This run uses the IHP SG13G2 PDK with a modified .lib file. The gates' delay, capacitance and power values were changed, so the results differ from those of the original IHP SG13G2. The other PDK files (.lef, .gds, wire RC) are unchanged.

## src/rtl/control_unit.sv

```systemverilog
// Hardwired control sequencer: walks fetch (T0..T2) and per-class execute steps (T3..T7)
// and decodes every datapath strobe from the current step and the IR opcode.
module control_unit #(
    parameter int unsigned          OP_W    = 5,
    parameter logic [OP_W-1:0]      ALU_INC = 5'b11111,
    parameter logic [OP_W-1:0]      ALU_ADD = 5'b00011
) (
    input  logic            clk,
    input  logic            clr,
    input  logic [31:0]     ir,
    input  logic            con,
    input  logic            stop,
    output logic            run,
    output logic            Gra,
    output logic            Grb,
    output logic            Grc,
    output logic            Rin,
    output logic            Rout,
    output logic            BAout,
    output logic            Cout,
    output logic            PCout,
    output logic            PCin,
    output logic            IRin,
    output logic            MARin,
    output logic            MDRin,
    output logic            MDRout,
    output logic            Yin,
    output logic            Zin,
    output logic            Zhighout,
    output logic            Zlowout,
    output logic            HIin,
    output logic            HIout,
    output logic            LOin,
    output logic            LOout,
    output logic            CONin,
    output logic            OutportIn,
    output logic            InPortOut,
    output logic            Read,
    output logic            Write,
    output logic [OP_W-1:0] OpCode
);

    typedef enum logic [3:0] {
        S_RESET, S_T0, S_T1, S_T2, S_T3, S_T4, S_T5, S_T6, S_T7, S_HALT
    } state_e;

    localparam logic [OP_W-1:0] OP_LD   = 5'b00000;
    localparam logic [OP_W-1:0] OP_LDI  = 5'b00001;
    localparam logic [OP_W-1:0] OP_ST   = 5'b00010;
    localparam logic [OP_W-1:0] OP_ADD  = 5'b00011;
    localparam logic [OP_W-1:0] OP_OR   = 5'b01010;
    localparam logic [OP_W-1:0] OP_AND  = 5'b01001;
    localparam logic [OP_W-1:0] OP_ADDI = 5'b01011;
    localparam logic [OP_W-1:0] OP_ANDI = 5'b01100;
    localparam logic [OP_W-1:0] OP_ORI  = 5'b01101;
    localparam logic [OP_W-1:0] OP_MUL  = 5'b01110;
    localparam logic [OP_W-1:0] OP_DIV  = 5'b01111;
    localparam logic [OP_W-1:0] OP_NEG  = 5'b10000;
    localparam logic [OP_W-1:0] OP_NOT  = 5'b10001;
    localparam logic [OP_W-1:0] OP_BR   = 5'b10010;
    localparam logic [OP_W-1:0] OP_JR   = 5'b10011;
    localparam logic [OP_W-1:0] OP_IN   = 5'b10101;
    localparam logic [OP_W-1:0] OP_OUT  = 5'b10110;
    localparam logic [OP_W-1:0] OP_MFHI = 5'b10111;
    localparam logic [OP_W-1:0] OP_MFLO = 5'b11000;
    localparam logic [OP_W-1:0] OP_HALT = 5'b11010;

    state_e          state_q, state_d;
    logic [OP_W-1:0] opc;
    logic [OP_W-1:0] imm_op;
    logic is_alu, is_imm, is_ldi, is_ld, is_st, is_mem, is_muldiv, is_neg, is_br;
    logic is_jr, is_in, is_out, is_mfhi, is_mflo, is_halt, is_short;
    logic final_step;

    assign opc       = ir[31:27];
    assign is_alu    = (opc >= OP_ADD) && (opc <= OP_OR);
    assign is_imm    = (opc == OP_ADDI) || (opc == OP_ANDI) || (opc == OP_ORI);
    assign is_ldi    = (opc == OP_LDI);
    assign is_ld     = (opc == OP_LD);
    assign is_st     = (opc == OP_ST);
    assign is_mem    = is_ld || is_ldi || is_st;
    assign is_muldiv = (opc == OP_MUL) || (opc == OP_DIV);
    assign is_neg    = (opc == OP_NEG) || (opc == OP_NOT);
    assign is_br     = (opc == OP_BR);
    assign is_jr     = (opc == OP_JR);
    assign is_in     = (opc == OP_IN);
    assign is_out    = (opc == OP_OUT);
    assign is_mfhi   = (opc == OP_MFHI);
    assign is_mflo   = (opc == OP_MFLO);
    assign is_halt   = (opc == OP_HALT);
    // Everything without a multi-step sequence (nop and unassigned opcodes included) ends at T3
    assign is_short  = !(is_alu || is_imm || is_mem || is_muldiv || is_neg || is_br || is_halt);

    always_comb begin
        imm_op = OP_ADD;
        if (opc == OP_ANDI) imm_op = OP_AND;
        else if (opc == OP_ORI) imm_op = OP_OR;
    end

    always_comb begin
        final_step = 1'b0;
        case (state_q)
            S_T3:    final_step = is_short;
            S_T4:    final_step = is_neg;
            S_T5:    final_step = is_alu || is_imm || is_ldi;
            S_T6:    final_step = is_muldiv || is_br;
            S_T7:    final_step = 1'b1;
            default: final_step = 1'b0;
        endcase
    end

    always_comb begin
        state_d = state_q;
        case (state_q)
            S_RESET: state_d = S_T0;
            S_T0:    state_d = S_T1;
            S_T1:    state_d = S_T2;
            S_T2:    state_d = S_T3;
            S_HALT:  state_d = S_HALT;
            default: begin
                if (state_q == S_T3 && is_halt) state_d = S_HALT;
                else if (final_step)            state_d = stop ? S_HALT : S_T0;
                else begin
                    case (state_q)
                        S_T3:    state_d = S_T4;
                        S_T4:    state_d = S_T5;
                        S_T5:    state_d = S_T6;
                        default: state_d = S_T7;
                    endcase
                end
            end
        endcase
    end

    always_ff @(posedge clk or negedge clr) begin
        if (!clr) state_q <= S_RESET;
        else      state_q <= state_d;
    end

    always_comb begin
        run = (state_q != S_RESET) && (state_q != S_HALT);
        {Gra, Grb, Grc, Rin, Rout, BAout, Cout, PCout, PCin, IRin, MARin, MDRin, MDRout} = '0;
        {Yin, Zin, Zhighout, Zlowout, HIin, HIout, LOin, LOout, CONin, OutportIn} = '0;
        {InPortOut, Read, Write} = '0;
        OpCode = '0;
        case (state_q)
            S_T0: begin PCout = 1'b1; MARin = 1'b1; Zin = 1'b1; OpCode = ALU_INC; end
            S_T1: begin Zlowout = 1'b1; PCin = 1'b1; Read = 1'b1; MDRin = 1'b1; end
            S_T2: begin MDRout = 1'b1; IRin = 1'b1; end
            S_T3: begin
                if (is_alu || is_imm)  begin Grb = 1'b1; Rout = 1'b1; Yin = 1'b1; end
                else if (is_mem)       begin Grb = 1'b1; BAout = 1'b1; Yin = 1'b1; end
                else if (is_muldiv)    begin Gra = 1'b1; Rout = 1'b1; Yin = 1'b1; end
                else if (is_neg)       begin Grb = 1'b1; Rout = 1'b1; Zin = 1'b1; OpCode = opc; end
                else if (is_br)        begin Gra = 1'b1; Rout = 1'b1; CONin = 1'b1; end
                else if (is_jr)        begin Gra = 1'b1; Rout = 1'b1; PCin = 1'b1; end
                else if (is_in)        begin InPortOut = 1'b1; Gra = 1'b1; Rin = 1'b1; end
                else if (is_out)       begin Gra = 1'b1; Rout = 1'b1; OutportIn = 1'b1; end
                else if (is_mfhi)      begin HIout = 1'b1; Gra = 1'b1; Rin = 1'b1; end
                else if (is_mflo)      begin LOout = 1'b1; Gra = 1'b1; Rin = 1'b1; end
            end
            S_T4: begin
                if (is_alu)            begin Grc = 1'b1; Rout = 1'b1; Zin = 1'b1; OpCode = opc; end
                else if (is_imm)       begin Cout = 1'b1; Zin = 1'b1; OpCode = imm_op; end
                else if (is_mem)       begin Cout = 1'b1; Zin = 1'b1; OpCode = ALU_ADD; end
                else if (is_muldiv)    begin Grb = 1'b1; Rout = 1'b1; Zin = 1'b1; OpCode = opc; end
                else if (is_neg)       begin Zlowout = 1'b1; Gra = 1'b1; Rin = 1'b1; end
                else if (is_br)        begin PCout = 1'b1; Yin = 1'b1; end
            end
            S_T5: begin
                if (is_alu || is_imm || is_ldi) begin Zlowout = 1'b1; Gra = 1'b1; Rin = 1'b1; end
                else if (is_ld || is_st)        begin Zlowout = 1'b1; MARin = 1'b1; end
                else if (is_muldiv)             begin Zlowout = 1'b1; LOin = 1'b1; end
                else if (is_br)                 begin Cout = 1'b1; Zin = 1'b1; OpCode = ALU_ADD; end
            end
            S_T6: begin
                if (is_ld)             begin Read = 1'b1; MDRin = 1'b1; end
                else if (is_st)        begin Gra = 1'b1; Rout = 1'b1; MDRin = 1'b1; end
                else if (is_muldiv)    begin Zhighout = 1'b1; HIin = 1'b1; end
                else if (is_br && con) begin PCin = 1'b1; Zlowout = 1'b1; end
            end
            S_T7: begin
                if (is_ld)             begin MDRout = 1'b1; Gra = 1'b1; Rin = 1'b1; end
                else if (is_st)        Write = 1'b1;
            end
            default: ;
        endcase
    end

endmodule
```

## config.mk

```make
export PLATFORM = ihp-sg13g2
export DESIGN_NAME = control_unit
export DESIGN_NICKNAME = d
export VERILOG_FILES = /design/src/rtl/control_unit.sv
export SDC_FILE = /design/constraint.sdc
export NUM_CORES = 1
export LEC_CHECK = 0
export ABC_AREA = 0
export BUFFER_PORTS_ARGS = -buffer_cell sg13g2_buf_2
export CORE_AREA = 20 20 83 86
export DETAILED_ROUTE_END_ITERATION = 12
export DIE_AREA = 0 0 103 106
export LIB_FILES = /design/modified/sg13g2_stdcell_typ_1p20V_25C.lib
export PLACE_DENSITY = 0.71
export SLEW_MARGIN = 30
export SYNTH_ARGS = -nofsm -noshare
export SYNTH_HDL_FRONTEND = slang
export SYNTH_SLANG_ARGS = --single-unit
```

## constraint.sdc

```tcl
create_clock -name clk -period 0.89 [get_ports clk]
set_input_delay 0.089 -clock clk [delete_from_list [all_inputs] [get_ports clk]]
set_output_delay 0.089 -clock clk [all_outputs]
set_load 0.02 [all_outputs]
```

## ihp-sg13g2_excerpts/config.mk

```make
# Excerpt of ihp-sg13g2/config.mk
# The design's config.mk overrides what is set with ?=.
export DONT_USE_CELLS += \
sg13g2_lgcp_1 \
sg13g2_sighold \
sg13g2_slgcp_1 \
sg13g2_dfrbp_2
export MIN_ROUTING_LAYER    ?= Metal2
export MAX_ROUTING_LAYER    ?= Metal5
```

## ihp-sg13g2_excerpts/tech.lef

```lef
# Excerpt of ihp-sg13g2/lef/sg13g2_tech.lef
LAYER Metal2
  TYPE ROUTING ;
  DIRECTION VERTICAL ;
  PITCH 0.48 ;
  WIDTH 0.20 ;
END Metal2
LAYER Metal3
  TYPE ROUTING ;
  DIRECTION HORIZONTAL ;
  PITCH 0.42 ;
  WIDTH 0.20 ;
END Metal3
LAYER Metal4
  TYPE ROUTING ;
  DIRECTION VERTICAL ;
  PITCH 0.48 ;
  WIDTH 0.20 ;
END Metal4
LAYER Metal5
  TYPE ROUTING ;
  DIRECTION HORIZONTAL ;
  PITCH 0.42 ;
  WIDTH 0.20 ;
END Metal5
# Excerpt of ihp-sg13g2/lef/sg13g2_stdcell.lef
SITE CoreSite
  CLASS CORE ;
  SIZE 0.48 BY 3.78 ;
END CoreSite
```

## ihp-sg13g2_excerpts/setRC.tcl

```tcl
# Excerpt of ihp-sg13g2/setRC.tcl
# kohm/um and pF/um, for estimates until the routed wires are extracted.
set_layer_rc -layer Metal2 -resistance 2.53519E-03 -capacitance 1.69121E-04
set_layer_rc -layer Metal3 -resistance 1.54329E-03 -capacitance 1.82832E-04
set_layer_rc -layer Metal4 -resistance 6.31424E-04 -capacitance 1.66454E-04
set_layer_rc -layer Metal5 -resistance 6.84051E-04 -capacitance 8.57431E-05
set_wire_rc -signal -resistance 2.07259E-03 -capacitance 1.73072E-04
set_wire_rc -clock -resistance 2.48603E-03 -capacitance 1.44812E-04
```

## ihp-sg13g2_excerpts/modified/cells.lib

```liberty
/* modified .lib (not the original values) */
/* Excerpt of the modified library that the flow read. Cells: for some kinds of gate, the type with
   the most instances after synthesis of run 1. It also covers part of the worst setup path after
   layout of run 1. Some of that path's arcs have their delay table, with only the index points near
   the path's slews and loads. Where several tables fit an arc's edges, the slowest sets its delay;
   tables that set no delay on this path are left out. The other tables are samples, cut to their
   first index points. Everything else is left out. */
/* /design/modified/sg13g2_stdcell_typ_1p20V_25C.lib (modified) */
library (sg13g2_stdcell_typ_1p20V_25C) {
  delay_model : table_lookup;
  capacitive_load_unit (1,pf);
  leakage_power_unit : "1pW";
  time_unit : "1ns";
  voltage_unit : "1V";
  nom_voltage : 1.2;
  power_lut_template (POWER_7x7ds1) {
    variable_1 : input_transition_time;
    variable_2 : total_output_net_capacitance;
  }
  lu_table_template (TIMING_DELAY_7x7ds1) {
    variable_1 : input_net_transition;
    variable_2 : total_output_net_capacitance;
  }
  power_lut_template (passive_POWER_7x1ds1) {
    variable_1 : input_transition_time;
  }
  cell (sg13g2_a21oi_1) {
    area : 9.072;
    cell_leakage_power : 128.214;
    pin (Y) {
      direction : "output";
      function : "!((A1*A2)+B1)";
      max_capacitance : 0.3;
    }
    pin (A1) {
      direction : "input";
      capacitance : 0.0022303;
    }
    pin (A2) {
      direction : "input";
      capacitance : 0.00225662;
    }
    pin (B1) {
      direction : "input";
      capacitance : 0.00212993;
    }
  }
  cell (sg13g2_a22oi_1) {
    area : 10.8486;
    pin (Y) {
      direction : "output";
      function : "!((A1*A2)+(B1*B2))";
      max_capacitance : 0.3;
      timing () {
        related_pin : "A1";
        timing_sense : negative_unate;
        timing_type : combinational;
        when : "(A2 * B1)";
        cell_fall (TIMING_DELAY_7x7ds1) {
          index_1 ("0.0186, 0.0966");
          index_2 ("0.001, 0.0234, 0.039");
          values ( \
            "0.0284728, 0.0893888, 0.130465", \
            "0.0486952, 0.116294, 0.157636" \
          );
        }
      }
    }
    pin (A1) {
      direction : "input";
      capacitance : 0.00229667;
    }
    pin (A2) {
      direction : "input";
      capacitance : 0.00229081;
    }
    pin (B1) {
      direction : "input";
      capacitance : 0.00224802;
    }
    pin (B2) {
      direction : "input";
      capacitance : 0.00223139;
    }
  }
  cell (sg13g2_and2_1) {
    area : 9.072;
    cell_leakage_power : 161.004;
    pin (X) {
      direction : "output";
      function : "(A*B)";
      max_capacitance : 0.3;
      timing () {
        related_pin : "A";
        timing_sense : positive_unate;
        timing_type : combinational;
        cell_rise (TIMING_DELAY_7x7ds1) {
          index_1 ("0.0186, 0.0966");
          index_2 ("0.001, 0.0234, 0.039");
          values ( \
            "0.0596677, 0.121574, 0.160907", \
            "0.0886385, 0.151421, 0.190685" \
          );
        }
      }
    }
    pin (A) {
      direction : "input";
      capacitance : 0.00261884;
    }
    pin (B) {
      direction : "input";
      capacitance : 0.0026122;
    }
  }
  cell (sg13g2_buf_1) {
    area : 7.2576;
    cell_leakage_power : 164.372;
    pin (X) {
      direction : "output";
      function : "A";
      max_capacitance : 0.3;
    }
    pin (A) {
      direction : "input";
      capacitance : 0.00183335;
    }
  }
  cell (sg13g2_buf_2) {
    area : 9.072;
    pin (X) {
      direction : "output";
      function : "A";
      max_capacitance : 0.6;
      timing () {
        related_pin : "A";
        timing_sense : positive_unate;
        timing_type : combinational;
        cell_rise (TIMING_DELAY_7x7ds1) {
          index_1 ("0.0186, 0.0966");
          index_2 ("0.001, 0.0468");
          values ( \
            "0.0308376, 0.0694111", \
            "0.0514296, 0.0905977" \
          );
        }
      }
    }
    pin (A) {
      direction : "input";
      capacitance : 0.0021216;
    }
  }
  cell (sg13g2_dfrbpq_1) {
    area : 48.9888;
    cell_leakage_power : 449.254;
    pin (Q) {
      direction : "output";
      function : "IQ";
      max_capacitance : 0.3;
      timing () {
        related_pin : "CLK";
        timing_sense : non_unate;
        timing_type : rising_edge;
        cell_fall (TIMING_DELAY_7x7ds1) {
          index_1 ("0.0186, 0.0966");
          index_2 ("0.001, 0.0234, 0.039");
          values ( \
            "0.0894853, 0.121288, 0.141364", \
            "0.111299, 0.143175, 0.16333" \
          );
        }
      }
    }
    pin (CLK) {
      direction : "input";
      capacitance : 0.00268659;
      internal_power () {
        rise_power (passive_POWER_7x1ds1) {
          index_1 ("0.0186, 0.0966, 0.174");
          values ( \
            "0.0112677, 0.0108737, 0.0109006" \
          );
        }
      }
    }
    pin (D) {
      direction : "input";
      capacitance : 0.00137703;
    }
    pin (RESET_B) {
      direction : "input";
      capacitance : 0.00493406;
    }
    ff (IQ,IQN) {
      clear : "RESET_B'";
      clocked_on : "CLK";
      next_state : "D";
    }
  }
  cell (sg13g2_inv_1) {
    area : 5.4432;
    cell_leakage_power : 51.0326;
    pin (Y) {
      direction : "output";
      function : "!(A)";
      max_capacitance : 0.3;
      timing () {
        related_pin : "A";
        timing_sense : negative_unate;
        timing_type : combinational;
        cell_rise (TIMING_DELAY_7x7ds1) {
          index_1 ("0.0186, 0.0966");
          index_2 ("0.001, 0.0234");
          values ( \
            "0.0131614, 0.054334", \
            "0.0254934, 0.0815226" \
          );
        }
      }
    }
    pin (A) {
      direction : "input";
      capacitance : 0.00298215;
    }
  }
  cell (sg13g2_mux2_1) {
    area : 18.144;
    cell_leakage_power : 206.925;
    pin (X) {
      direction : "output";
      function : "(!S*A0)+(S*A1)";
      max_capacitance : 0.3;
      timing () {
        related_pin : "A0";
        timing_sense : positive_unate;
        timing_type : combinational;
        cell_rise (TIMING_DELAY_7x7ds1) {
          index_1 ("0.0186, 0.0966");
          index_2 ("0.001, 0.0234");
          values ( \
            "0.0590995, 0.111927", \
            "0.0856657, 0.138743" \
          );
        }
      }
    }
    pin (A0) {
      direction : "input";
      capacitance : 0.00214102;
    }
    pin (A1) {
      direction : "input";
      capacitance : 0.00222115;
    }
    pin (S) {
      direction : "input";
      capacitance : 0.00388874;
    }
  }
  cell (sg13g2_nand2_1) {
    area : 7.2576;
    cell_leakage_power : 95.0574;
    pin (Y) {
      direction : "output";
      function : "!(A*B)";
      max_capacitance : 0.3;
      internal_power () {
        related_pin : "B";
        rise_power (POWER_7x7ds1) {
          index_1 ("0.0186, 0.0966, 0.174");
          index_2 ("0.001, 0.0234");
          values ( \
            "0.00184142, 0.0019807", \
            "0.00169741, 0.0018522", \
            "0.00180724, 0.00179398" \
          );
        }
      }
    }
    pin (A) {
      direction : "input";
      capacitance : 0.00285707;
    }
    pin (B) {
      direction : "input";
      capacitance : 0.00294834;
    }
  }
  cell (sg13g2_nand2b_1) {
    area : 9.072;
    pin (Y) {
      direction : "output";
      function : "!(!A_N*B)";
      max_capacitance : 0.3;
      timing () {
        related_pin : "A_N";
        timing_sense : positive_unate;
        timing_type : combinational;
        cell_fall (TIMING_DELAY_7x7ds1) {
          index_1 ("0.0186, 0.0966");
          index_2 ("0.001, 0.0234, 0.039, 0.0648");
          values ( \
            "0.0526263, 0.133296, 0.187123, 0.275974", \
            "0.0796808, 0.160849, 0.214805, 0.303757" \
          );
        }
      }
    }
    pin (A_N) {
      direction : "input";
      capacitance : 0.00221976;
    }
    pin (B) {
      direction : "input";
      capacitance : 0.00299512;
    }
  }
  cell (sg13g2_nor2_1) {
    area : 7.2576;
    cell_leakage_power : 61.3634;
    pin (Y) {
      direction : "output";
      function : "!(A+B)";
      max_capacitance : 0.3;
    }
    pin (A) {
      direction : "input";
      capacitance : 0.00264539;
    }
    pin (B) {
      direction : "input";
      capacitance : 0.00253958;
    }
  }
  cell (sg13g2_nor2_2) {
    area : 10.8864;
    pin (Y) {
      direction : "output";
      function : "!(A+B)";
      max_capacitance : 0.3;
      timing () {
        related_pin : "A";
        timing_sense : negative_unate;
        timing_type : combinational;
        cell_rise (TIMING_DELAY_7x7ds1) {
          index_1 ("0.0966, 0.174");
          index_2 ("0.001, 0.0234, 0.039");
          values ( \
            "0.0332459, 0.0725559, 0.097017", \
            "0.0395329, 0.0851869, 0.111075" \
          );
        }
      }
    }
    pin (A) {
      direction : "input";
      capacitance : 0.00504889;
    }
    pin (B) {
      direction : "input";
      capacitance : 0.00487576;
    }
  }
  cell (sg13g2_o21ai_1) {
    area : 9.072;
    cell_leakage_power : 189.96;
    pin (Y) {
      direction : "output";
      function : "!((A1+A2)*B1)";
      max_capacitance : 0.3;
      timing () {
        related_pin : "A2";
        timing_sense : negative_unate;
        timing_type : combinational;
        cell_rise (TIMING_DELAY_7x7ds1) {
          index_1 ("0.0186, 0.0966");
          index_2 ("0.001, 0.0234, 0.039");
          values ( \
            "0.0491264, 0.181746, 0.271938", \
            "0.0738338, 0.211673, 0.302161" \
          );
        }
      }
      internal_power () {
        related_pin : "B1";
        rise_power (POWER_7x7ds1) {
          index_1 ("0.0186, 0.0966, 0.174");
          index_2 ("0.001, 0.0234");
          values ( \
            "0.00139817, 0.00182217", \
            "0.00127155, 0.00162731", \
            "0.00139397, 0.00150788" \
          );
        }
      }
    }
    pin (A1) {
      direction : "input";
      capacitance : 0.00286582;
    }
    pin (A2) {
      direction : "input";
      capacitance : 0.00283951;
    }
    pin (B1) {
      direction : "input";
      capacitance : 0.00272819;
    }
  }
  cell (sg13g2_or2_1) {
    area : 9.072;
    cell_leakage_power : 117.193;
    pin (X) {
      direction : "output";
      function : "(A+B)";
      max_capacitance : 0.3;
      timing () {
        related_pin : "A";
        timing_sense : positive_unate;
        timing_type : combinational;
        cell_rise (TIMING_DELAY_7x7ds1) {
          index_1 ("0.0186, 0.0966");
          index_2 ("0.001, 0.0234, 0.039");
          values ( \
            "0.0326927, 0.0709578, 0.0961489", \
            "0.0542476, 0.0928162, 0.118038" \
          );
        }
      }
    }
    pin (A) {
      direction : "input";
      capacitance : 0.00190094;
    }
    pin (B) {
      direction : "input";
      capacitance : 0.00176878;
    }
  }
  cell (sg13g2_xnor2_1) {
    area : 14.5152;
    cell_leakage_power : 188.924;
    pin (Y) {
      direction : "output";
      function : "!(A^B)";
      max_capacitance : 0.3;
      timing () {
        related_pin : "A";
        timing_sense : non_unate;
        timing_type : combinational;
        cell_rise (TIMING_DELAY_7x7ds1) {
          index_1 ("0.0186, 0.0966, 0.174");
          index_2 ("0.001, 0.0234, 0.039");
          values ( \
            "0.0386212, 0.132355, 0.196206", \
            "0.0581758, 0.155194, 0.219304", \
            "0.0703235, 0.174921, 0.239585" \
          );
        }
      }
    }
    pin (A) {
      direction : "input";
      capacitance : 0.00466609;
    }
    pin (B) {
      direction : "input";
      capacitance : 0.0042233;
    }
  }
}
```

# results with the modified .lib
# Use of the excerpt's cells after synthesis of run 1
# synth_cell_usage
cell	n	area_um2
nand2_1	17	123.4
o21ai_1	15	136.1
nor2_1	14	101.6
nand2b_1	10	90.7
buf_1	9	65.3
a21oi_1	8	72.6
or2_1	6	54.4
inv_1	6	32.7
and2_1	5	45.4
dfrbpq_1	4	196.0
a22oi_1	4	43.4
mux2_1	1	18.1
xnor2_1	1	14.5
nor2_2	1	10.9
buf_2	1	9.1
types not in the excerpt (11)	53	555.2
all cells	155	1569.3

# Worst setup path after layout of run 1, arc by arc
# Extracted parasitics: loads include the wires, and delays are computed at the effective capacitance, not at the whole load.
# layout_path_start
path_kind	flip-flop to output port
launch_clock_arrival_ns	0.0642
# layout_arcs
cell	arc	edges	input_wire_delay_ns	in_slew_ns	fanout	output_load_pF	cell_delay_ns
dfrbpq_1	CLK to Q	rise to fall	0.0000	0.0148	6	0.0212	0.1169
nand2b_1	A_N to Y	fall to fall	0.0002	0.0421	5	0.0258	0.1496
nor2_2	A to Y	fall to rise	0.0003	0.1313	7	0.0357	0.0978
a22oi_1	A1 to Y	rise to fall	0.0004	0.0876	1	0.0041	0.0556
o21ai_1	A2 to Y	fall to rise	0.0000	0.0386	2	0.0098	0.1083
nand3b_1	A_N to Y	rise to rise	0.0001	0.1085	1	0.0032	0.0824
buf_2	A to X	rise to rise	0.0000	0.0369	1	0.0236	0.0546
# layout_path_end
arrival_time_ns	0.7308
t_required_ns	0.8010
path_slack_ns	0.0702

# results with the modified .lib
==> run summary, run 1 <==
## STA
- remaining max-slew budget at the tightest pin: 0.943
- number of failing hold endpoints at the final stage: 0
- highest attainable clock frequency: 1220 MHz
- Setup Total Neg Slack: 0 ns
- setup repair after global routing missed its margin: false
- pins over their fanout limit: 0
- final critical-path setup slack: 0.0702 ns
- Worst-Margin Slew: 0.143 ns
- final worst-path cycle share: 0.921
- clock tree skew after final layout: 0.000263 ns
- number of max-slew violations in the final report: 0
- clock period minus final worst setup slack: 0.820 ns
- Final setup viols: 0

## Global routing
- overflow left after global routing: 0
- first-pass GRT wire length: 7.32 mm
- total global-route track usage: 0.0575
- initial antenna violation count: 0
- via count of the first global-routing pass: 1197
- maximum number of pins on one net before global-route repair: 9

## Clock tree
- count of hold buffers inserted by post-cts repair: 0
- sink count of the clock tree: 4
- Max Buffers Root-to-Sink: 2
- clock-pin transition on the worst setup and hold timing paths: 0.02 ns
- CTS root buf: buf_2
- number of buffers created by CTS: 3
- clock network latency to the later pin of the worst-skew pair: 0.06 ns
- clock tree from TritonCTS: done
- count of H-tree levels built during CTS: 1
- total setup buffers inserted after CTS: 0

## Drt
- Metal3 routed wirelength: 2.02 mm
- detailed-route vias per instance: 6.13
- via count: 1239
- Antenna Violating Nets Remaining: 0
- remaining design rule violation count: 0
- number of DRC markers after the initial detailed-route iteration: 124
- Initial DRT Pass Iterations: 4
- routed length on Metal4: 225 um
- routed length on Metal2: 2.31 mm
- detailed-route wire length per cell: 22.6 um
- final wirelength: 4.56 mm

## Logic synthesis
- post-synthesis cell count: 155
- flops & latches, synth: 4
- sequential share of the synthesized area: 0.125
- number of nets in the synthesized netlist: 191
- post-synthesis instance area: 1570 um2
- Warnings, synthesis: 1
- mean cell area of the mapped netlist: 10.1 um2
- number of distinct library cells after synthesis: 26

## Outcome
- result of the run: finished clean

## Worst setup path
- worst setup path class: reg2out
- Setup crit start kind: flop
- required time of the critical path: 0.80 ns
- type of destination of the critical path: output pin
- endpoint arrival time on the critical path: 0.73 ns
- maximum fanout along the worst path: 7

## Power and ir drop
- sequential cell fraction of total power: 0.261
- Comb pwr share: 0.675
- peak ir drop on the vdd network: 0.0105 V
- static power due to leakage: 137 nW
- cell internal power dissipation: 0.929 mW
- power density of the placed cells: 845 nW/um2
- Sw Ratio: 0.442
- net load switching power: 0.736 mW
- clock network fraction of total power: 0.064

## Place
- count of buffers inserted at the top-level ports: 40
- Setup WS pre-CTS: 0.115 ns
- Detail Placement HPWL: 3.88 mm
- post-place instance area: 1940 um2
- GPL Wtd Cong: 0.534

## Finish
- most frequent cells in the layout: buf_2 (43), nand3_1 (16), nand2_1 (16), buf_1 (16), o21ai_1 (15)
- share of cells above drive strength 1: 0.228
- number of nets in the final layout: 240
- post-layout utilization of the core: 0.522
- post-route standard cell area excluding fillers: 1970 um2
- Syn-to-layout area delta: 25.5%
- register with the highest flop count: state_q
- Largest regs: state_q x4
- most frequent standard cell in the layout excluding fill and tap cells: buf_2
- Antenna Cells: 0
- Largest register FFs: 4

## Floorplanning
- horizontal die dimension: 103 um
- number of well-tap cells placed: 0
- Std-Cell Rows: 16
- Die Height: 106 um
- I/O pin count: 68
- starting utilization of the core area: 0.416
- area inside the core boundary: 3770 um2
- Die Area: 10900 um2

## Flow run
- count of max-cap constraint violations: 0

## Hold path
- HP Class: in2async

==> layer usage <==
metal | vias to the layer above | GRT usage | part of all wire
Metal2 | 557 | 0.158 | 0.51
Metal5 | - | 0 | 0
Metal1 | 636 | - | -
Metal4 | 0 | 0.00276 | 0.049
Metal3 | 46 | 0.0813 | 0.44
==> cells by family after synthesis <==
group           after synthesis  share of synthesized area
flops                         4                      0.125
compound gates               32                      0.203
xor+xnor                      1                    0.00925
simple gates                 99                      0.558
mux                           1                     0.0116
buf+inv                      18                     0.0925
==> worst max-delay path, stage by stage (launching register included) <==
cell and delay, ns:
dfrbpq_1 0.12, nand2b_1 0.15, nor2_2 0.10, a22oi_1 0.06
o21ai_1 0.11, nand3b_1 0.08, buf_2 0.05
==> synth_stat cells <==
cell type / number / area [um2]
nand2b_1: 10 / 90.7
nor2b_1: 9 / 81.6
and3_1: 1 / 12.7
buf_1: 9 / 65.3
a22oi_1: 4 / 43.4
or2_1: 6 / 54.4
xnor2_1: 1 / 14.5
buf_2: 1 / 9.07
inv_1: 6 / 32.7
and2_1: 5 / 45.4
nor4_1: 3 / 32.7
a21o_1: 3 / 38.1
nand2_1: 17 / 123
nor2_2: 1 / 10.9
mux2_1: 1 / 18.1
a21oi_1: 8 / 72.6
buf_4: 1 / 14.5
nand3_1: 16 / 145
nor3_1: 8 / 72.6
buf_8: 1 / 23.6
dfrbpq_1: 4 / 196
nand3b_1: 4 / 50.8
nor2_1: 14 / 102
o21ai_1: 15 / 136
nand4_1: 5 / 54.4
a221oi_1: 2 / 29.0
==> worst paths after layout <==
kind | from | end | slack [ns] | cells after the start
setup / recovery | state_q[3]$_DFF_PN0_ | Rout | 0.07 | 6
hold / removal | clr | state_q[2]$_DFF_PN0_ | 0.13 | 1
setup reg to reg | state_q[3]$_DFF_PN0_ | state_q[3]$_DFF_PN0_ | 0.16 | 5
hold reg to reg | state_q[3]$_DFF_PN0_ | state_q[1]$_DFF_PN0_ | 0.17 | 1
max in group asynchronous | clr | state_q[0]$_DFF_PN0_ | 0.75 | 1
min in group clk | stop | state_q[3]$_DFF_PN0_ | 0.14 | 2
==> cell type report <==
cell class / instances / area (um2)
timing repair buffer: 56 / 479
multi-input combinational: 133 / 1240
sequential: 4 / 196
fill: 258 / 1800
inverter: 6 / 32.7
clock buffer: 3 / 27.2
==> what timing repair did <==
| item | in CTS | in global routing |
|---|---|---|
| resized for setup | 0 | 2 |
| hold endpoints to repair | 0 | 0 |
| setup endpoints to repair | 0 | 6 |
==> through the flow <==
step                instances  total power, mW  hold WS, ns
floorplan                 155             1.18        0.145
global placement          199             1.54        0.170
detailed placement        199             1.56        0.166
CTS                       202             1.67        0.130
global route              202             1.80        0.128
finish                    202             1.66        0.130
==> power by group through the flow <==
| stage | registers, mW | logic [mW] | clock network (mW) |
|---|---|---|---|
| 6_report | 0.435 | 1.12 | 0.107 |
| 3_5_place_dp | 0.430 | 1.13 | 0 |
| 5_1_grt | 0.440 | 1.24 | 0.117 |
| 4_1_cts | 0.429 | 1.13 | 0.108 |
| 3_3_place_gp | 0.433 | 1.11 | 0 |
| 2_1_floorplan | 0.387 | 0.793 | 0 |
Power figures use the tool's default switching activity.
==> run 2, diff against run 1 <==
--- a/config.mk
+++ b/config.mk
@@ -7,9 +7,9 @@
 export LEC_CHECK = 0
 export ABC_AREA = 0
 export BUFFER_PORTS_ARGS = -buffer_cell sg13g2_buf_2
-export CORE_AREA = 20 20 83 86
+export CORE_MARGIN = 20
+export CORE_UTILIZATION = 40
 export DETAILED_ROUTE_END_ITERATION = 12
-export DIE_AREA = 0 0 103 106
 export LIB_FILES = /design/modified/sg13g2_stdcell_typ_1p20V_25C.lib
 export PLACE_DENSITY = 0.71
 export SLEW_MARGIN = 30
# results with the modified .lib
==> run summary, run 2 (synthesis gave the netlist of run 1 again) <==
## Power and ir drop
- Comb pwr share: 0.681, was 0.675
- sequential cell fraction of total power: 0.250, was 0.261
- power density of the placed cells: 849 nW/um2, was 845 nW/um2
- net load switching power: 0.741 mW, was 0.736 mW
- Sw Ratio: 0.444, was 0.442
- Final Total Pwr: 1.67 mW, was 1.66 mW
- cell internal power dissipation: 0.928 mW, was 0.929 mW
- static power due to leakage: 123 nW, was 137 nW
- clock network fraction of total power: 0.069, was 0.064
- peak ir drop on the vdd network: 0.0106 V, was 0.0105 V

## Floorplanning
- Die Height: 103 um, was 106 um
- horizontal die dimension: 103 um, about the same
- I/O pin count: 68, unchanged
- Std-Cell Rows: 15, was 16
- number of well-tap cells placed: 0, unchanged
- area inside the core boundary: 3540 um2, was 3770 um2
- Die Area: 10500 um2, was 10900 um2
- starting utilization of the core area: 0.444, was 0.416

## Worst setup path
- required time of the critical path: 0.80 ns, about the same
- Setup crit start kind: flop, unchanged
- standard cell with the maximum stage delay on the critical path: nand3_1, was nand2b_1
- worst-case reg-to-reg path depth: 5, unchanged
- largest delay contributor family on the critical path: simple AND/OR/NAND/NOR gates, unchanged
- maximum fanout along the worst path: 6, was 7
- type of destination of the critical path: output pin, unchanged
- Stages on worst setup path: 6, unchanged
- critical path, cell by cell: nor2_1 > nand3_1 > a21o_1 > nand3_1 > nand2b_1 > buf_2, was nand2b_1 > nor2_2 > a22oi_1 > o21ai_1 > nand3b_1 > buf_2
- Critical path buffers and inverters: 1, unchanged
- worst stage delay on the critical path: 0.19 ns, was 0.15 ns
- most frequent CP cell: nand3_1
- endpoint arrival time on the critical path: 0.74 ns, was 0.73 ns
- worst setup path class: reg2out, unchanged

## Clock tree
- clock-pin transition on the worst setup and hold timing paths: 0.02 ns, about the same
- total setup buffers inserted after CTS: 0, unchanged
- Max Buffers Root-to-Sink: 2, unchanged
- sink count of the clock tree: 4, unchanged
- number of buffers created by CTS: 3, unchanged
- clock tree from TritonCTS: done, unchanged
- count of H-tree levels built during CTS: 1, unchanged
- clock network latency to the later pin of the worst-skew pair: 0.07 ns, was 0.06 ns
- Post-CTS Resized: 0, unchanged
- count of hold buffers inserted by post-cts repair: 0, unchanged
- CTS root buf: buf_2, unchanged

## Finish
- share of cells above drive strength 1: 0.223, was 0.228
- Syn-to-layout area delta: 25.3%, was 25.5%
- most frequent standard cell in the layout excluding fill and tap cells: buf_2, unchanged
- Largest regs: state_q x4, unchanged
- post-layout utilization of the core: 0.556, was 0.522
- Antenna Cells: 0, unchanged
- number of nets in the final layout: 240, unchanged
- Largest register FFs: 4, unchanged
- most frequent cells in the layout: buf_2 (43), nand2_1 (17), nand3_1 (16), buf_1 (16), o21ai_1 (15), was buf_2 (43), nand3_1 (16), nand2_1 (16), buf_1 (16), o21ai_1 (15)
- register with the highest flop count: state_q, unchanged
- post-route standard cell area excluding fillers: 1970 um2, about the same

## STA
- final worst-path cycle share: 0.933, was 0.921
- number of failing hold endpoints at the final stage: 0, unchanged
- Setup Total Neg Slack: 0 ns, unchanged
- Final setup viols: 0, unchanged
- Worst-Margin Slew: 0.168 ns, was 0.143 ns
- clock tree skew after final layout: 0.00299 ns, was 0.000263 ns
- pins over their fanout limit: 0, unchanged
- final critical-path setup slack: 0.0596 ns, was 0.0702 ns
- remaining max-slew budget at the tightest pin: 0.933, was 0.943
- highest attainable clock frequency: 1200 MHz, was 1220 MHz
- setup repair after global routing missed its margin: false, unchanged
- number of max-slew violations in the final report: 0, unchanged
- clock period minus final worst setup slack: 0.830 ns, was 0.820 ns

## Place
- GPL Wtd Cong: 0.512, was 0.534
- Detail Placement HPWL: 3.85 mm, was 3.88 mm
- count of buffers inserted at the top-level ports: 40, unchanged
- post-place instance area: 1940 um2, unchanged
- Setup WS pre-CTS: 0.114 ns, was 0.115 ns

## Drt
- number of DRC markers after the initial detailed-route iteration: 85, was 124
- routed length on Metal2: 2.28 mm, was 2.31 mm
- routed length on Metal4: 154 um, was 225 um
- via count: 1219, was 1239
- Antenna Violating Nets Remaining: 0, unchanged
- detailed-route wire length per cell: 22.8 um, was 22.6 um
- remaining design rule violation count: 0, unchanged
- Metal3 routed wirelength: 2.17 mm, was 2.02 mm
- detailed-route vias per instance: 6.03, was 6.13
- Initial DRT Pass Iterations: 4, unchanged
- final wirelength: 4.61 mm, was 4.56 mm

## Global routing
- maximum number of pins on one net before global-route repair: 9, unchanged
- via count of the first global-routing pass: 1236, was 1197
- initial antenna violation count: 0, unchanged
- overflow left after global routing: 0, unchanged
- total global-route track usage: 0.0594, was 0.0575
- first-pass GRT wire length: 7.25 mm, was 7.32 mm

## Outcome
- result of the run: finished clean, unchanged

## Flow run
- count of max-cap constraint violations: 0, unchanged

## Hold path
- HP Class: in2async, unchanged

[run 2: changes by cell type in the layout (fill, tap and decap cells not counted)]
| cell | delta |
|---|---|
| nand2_1 | +1 |
| nand2_2 | -1 |
[run 2: final timing paths]
kind / from / end / slack, ns
max reg2reg: state_q[1]$_DFF_PN0_ / state_q[3]$_DFF_PN0_ / 0.11
max: state_q[1]$_DFF_PN0_ / Gra / 0.06
min reg2reg: state_q[3]$_DFF_PN0_ / state_q[1]$_DFF_PN0_ / 0.16
min in group clk: stop / state_q[3]$_DFF_PN0_ / 0.14
max in group asynchronous: clr / state_q[3]$_DFF_PN0_ / 0.75
min: clr / state_q[0]$_DFF_PN0_ / 0.12
[run 2: power by group through the flow]
stage	Sequential (mW)	Clock, mW	Combinational (mW)
floorplan	0.387	0	0.793
global placement	0.416	0	1.12
detailed placement	0.416	0	1.14
CTS	0.417	0.115	1.14
global route	0.425	0.121	1.24
finish	0.418	0.115	1.14
[run 2: routing by layer]
metal / track usage / share of wire
Metal3: 0.0940 / 0.47
Metal5: 0 / 0
Metal4: 0 / 0.033
Metal2: 0.151 / 0.50
[run 2: area by class of cell]
cell class | count | area [um2]
clock buffers | 3 | 27.2
fillers | 230 | 1570
inverters | 6 | 32.7
multi-input cells | 133 | 1230
flip-flops and latches | 4 | 196
repair buffers | 56 | 479
[run 2: per-stage QoR]
| step | std cells | hold WS [ns] |
|---|---|---|
| global route | 202 | 0.123 |
| floorplan | 155 | 0.145 |
| global placement | 199 | 0.159 |
| detailed placement | 199 | 0.159 |
| CTS | 202 | 0.124 |
| finish | 202 | 0.125 |
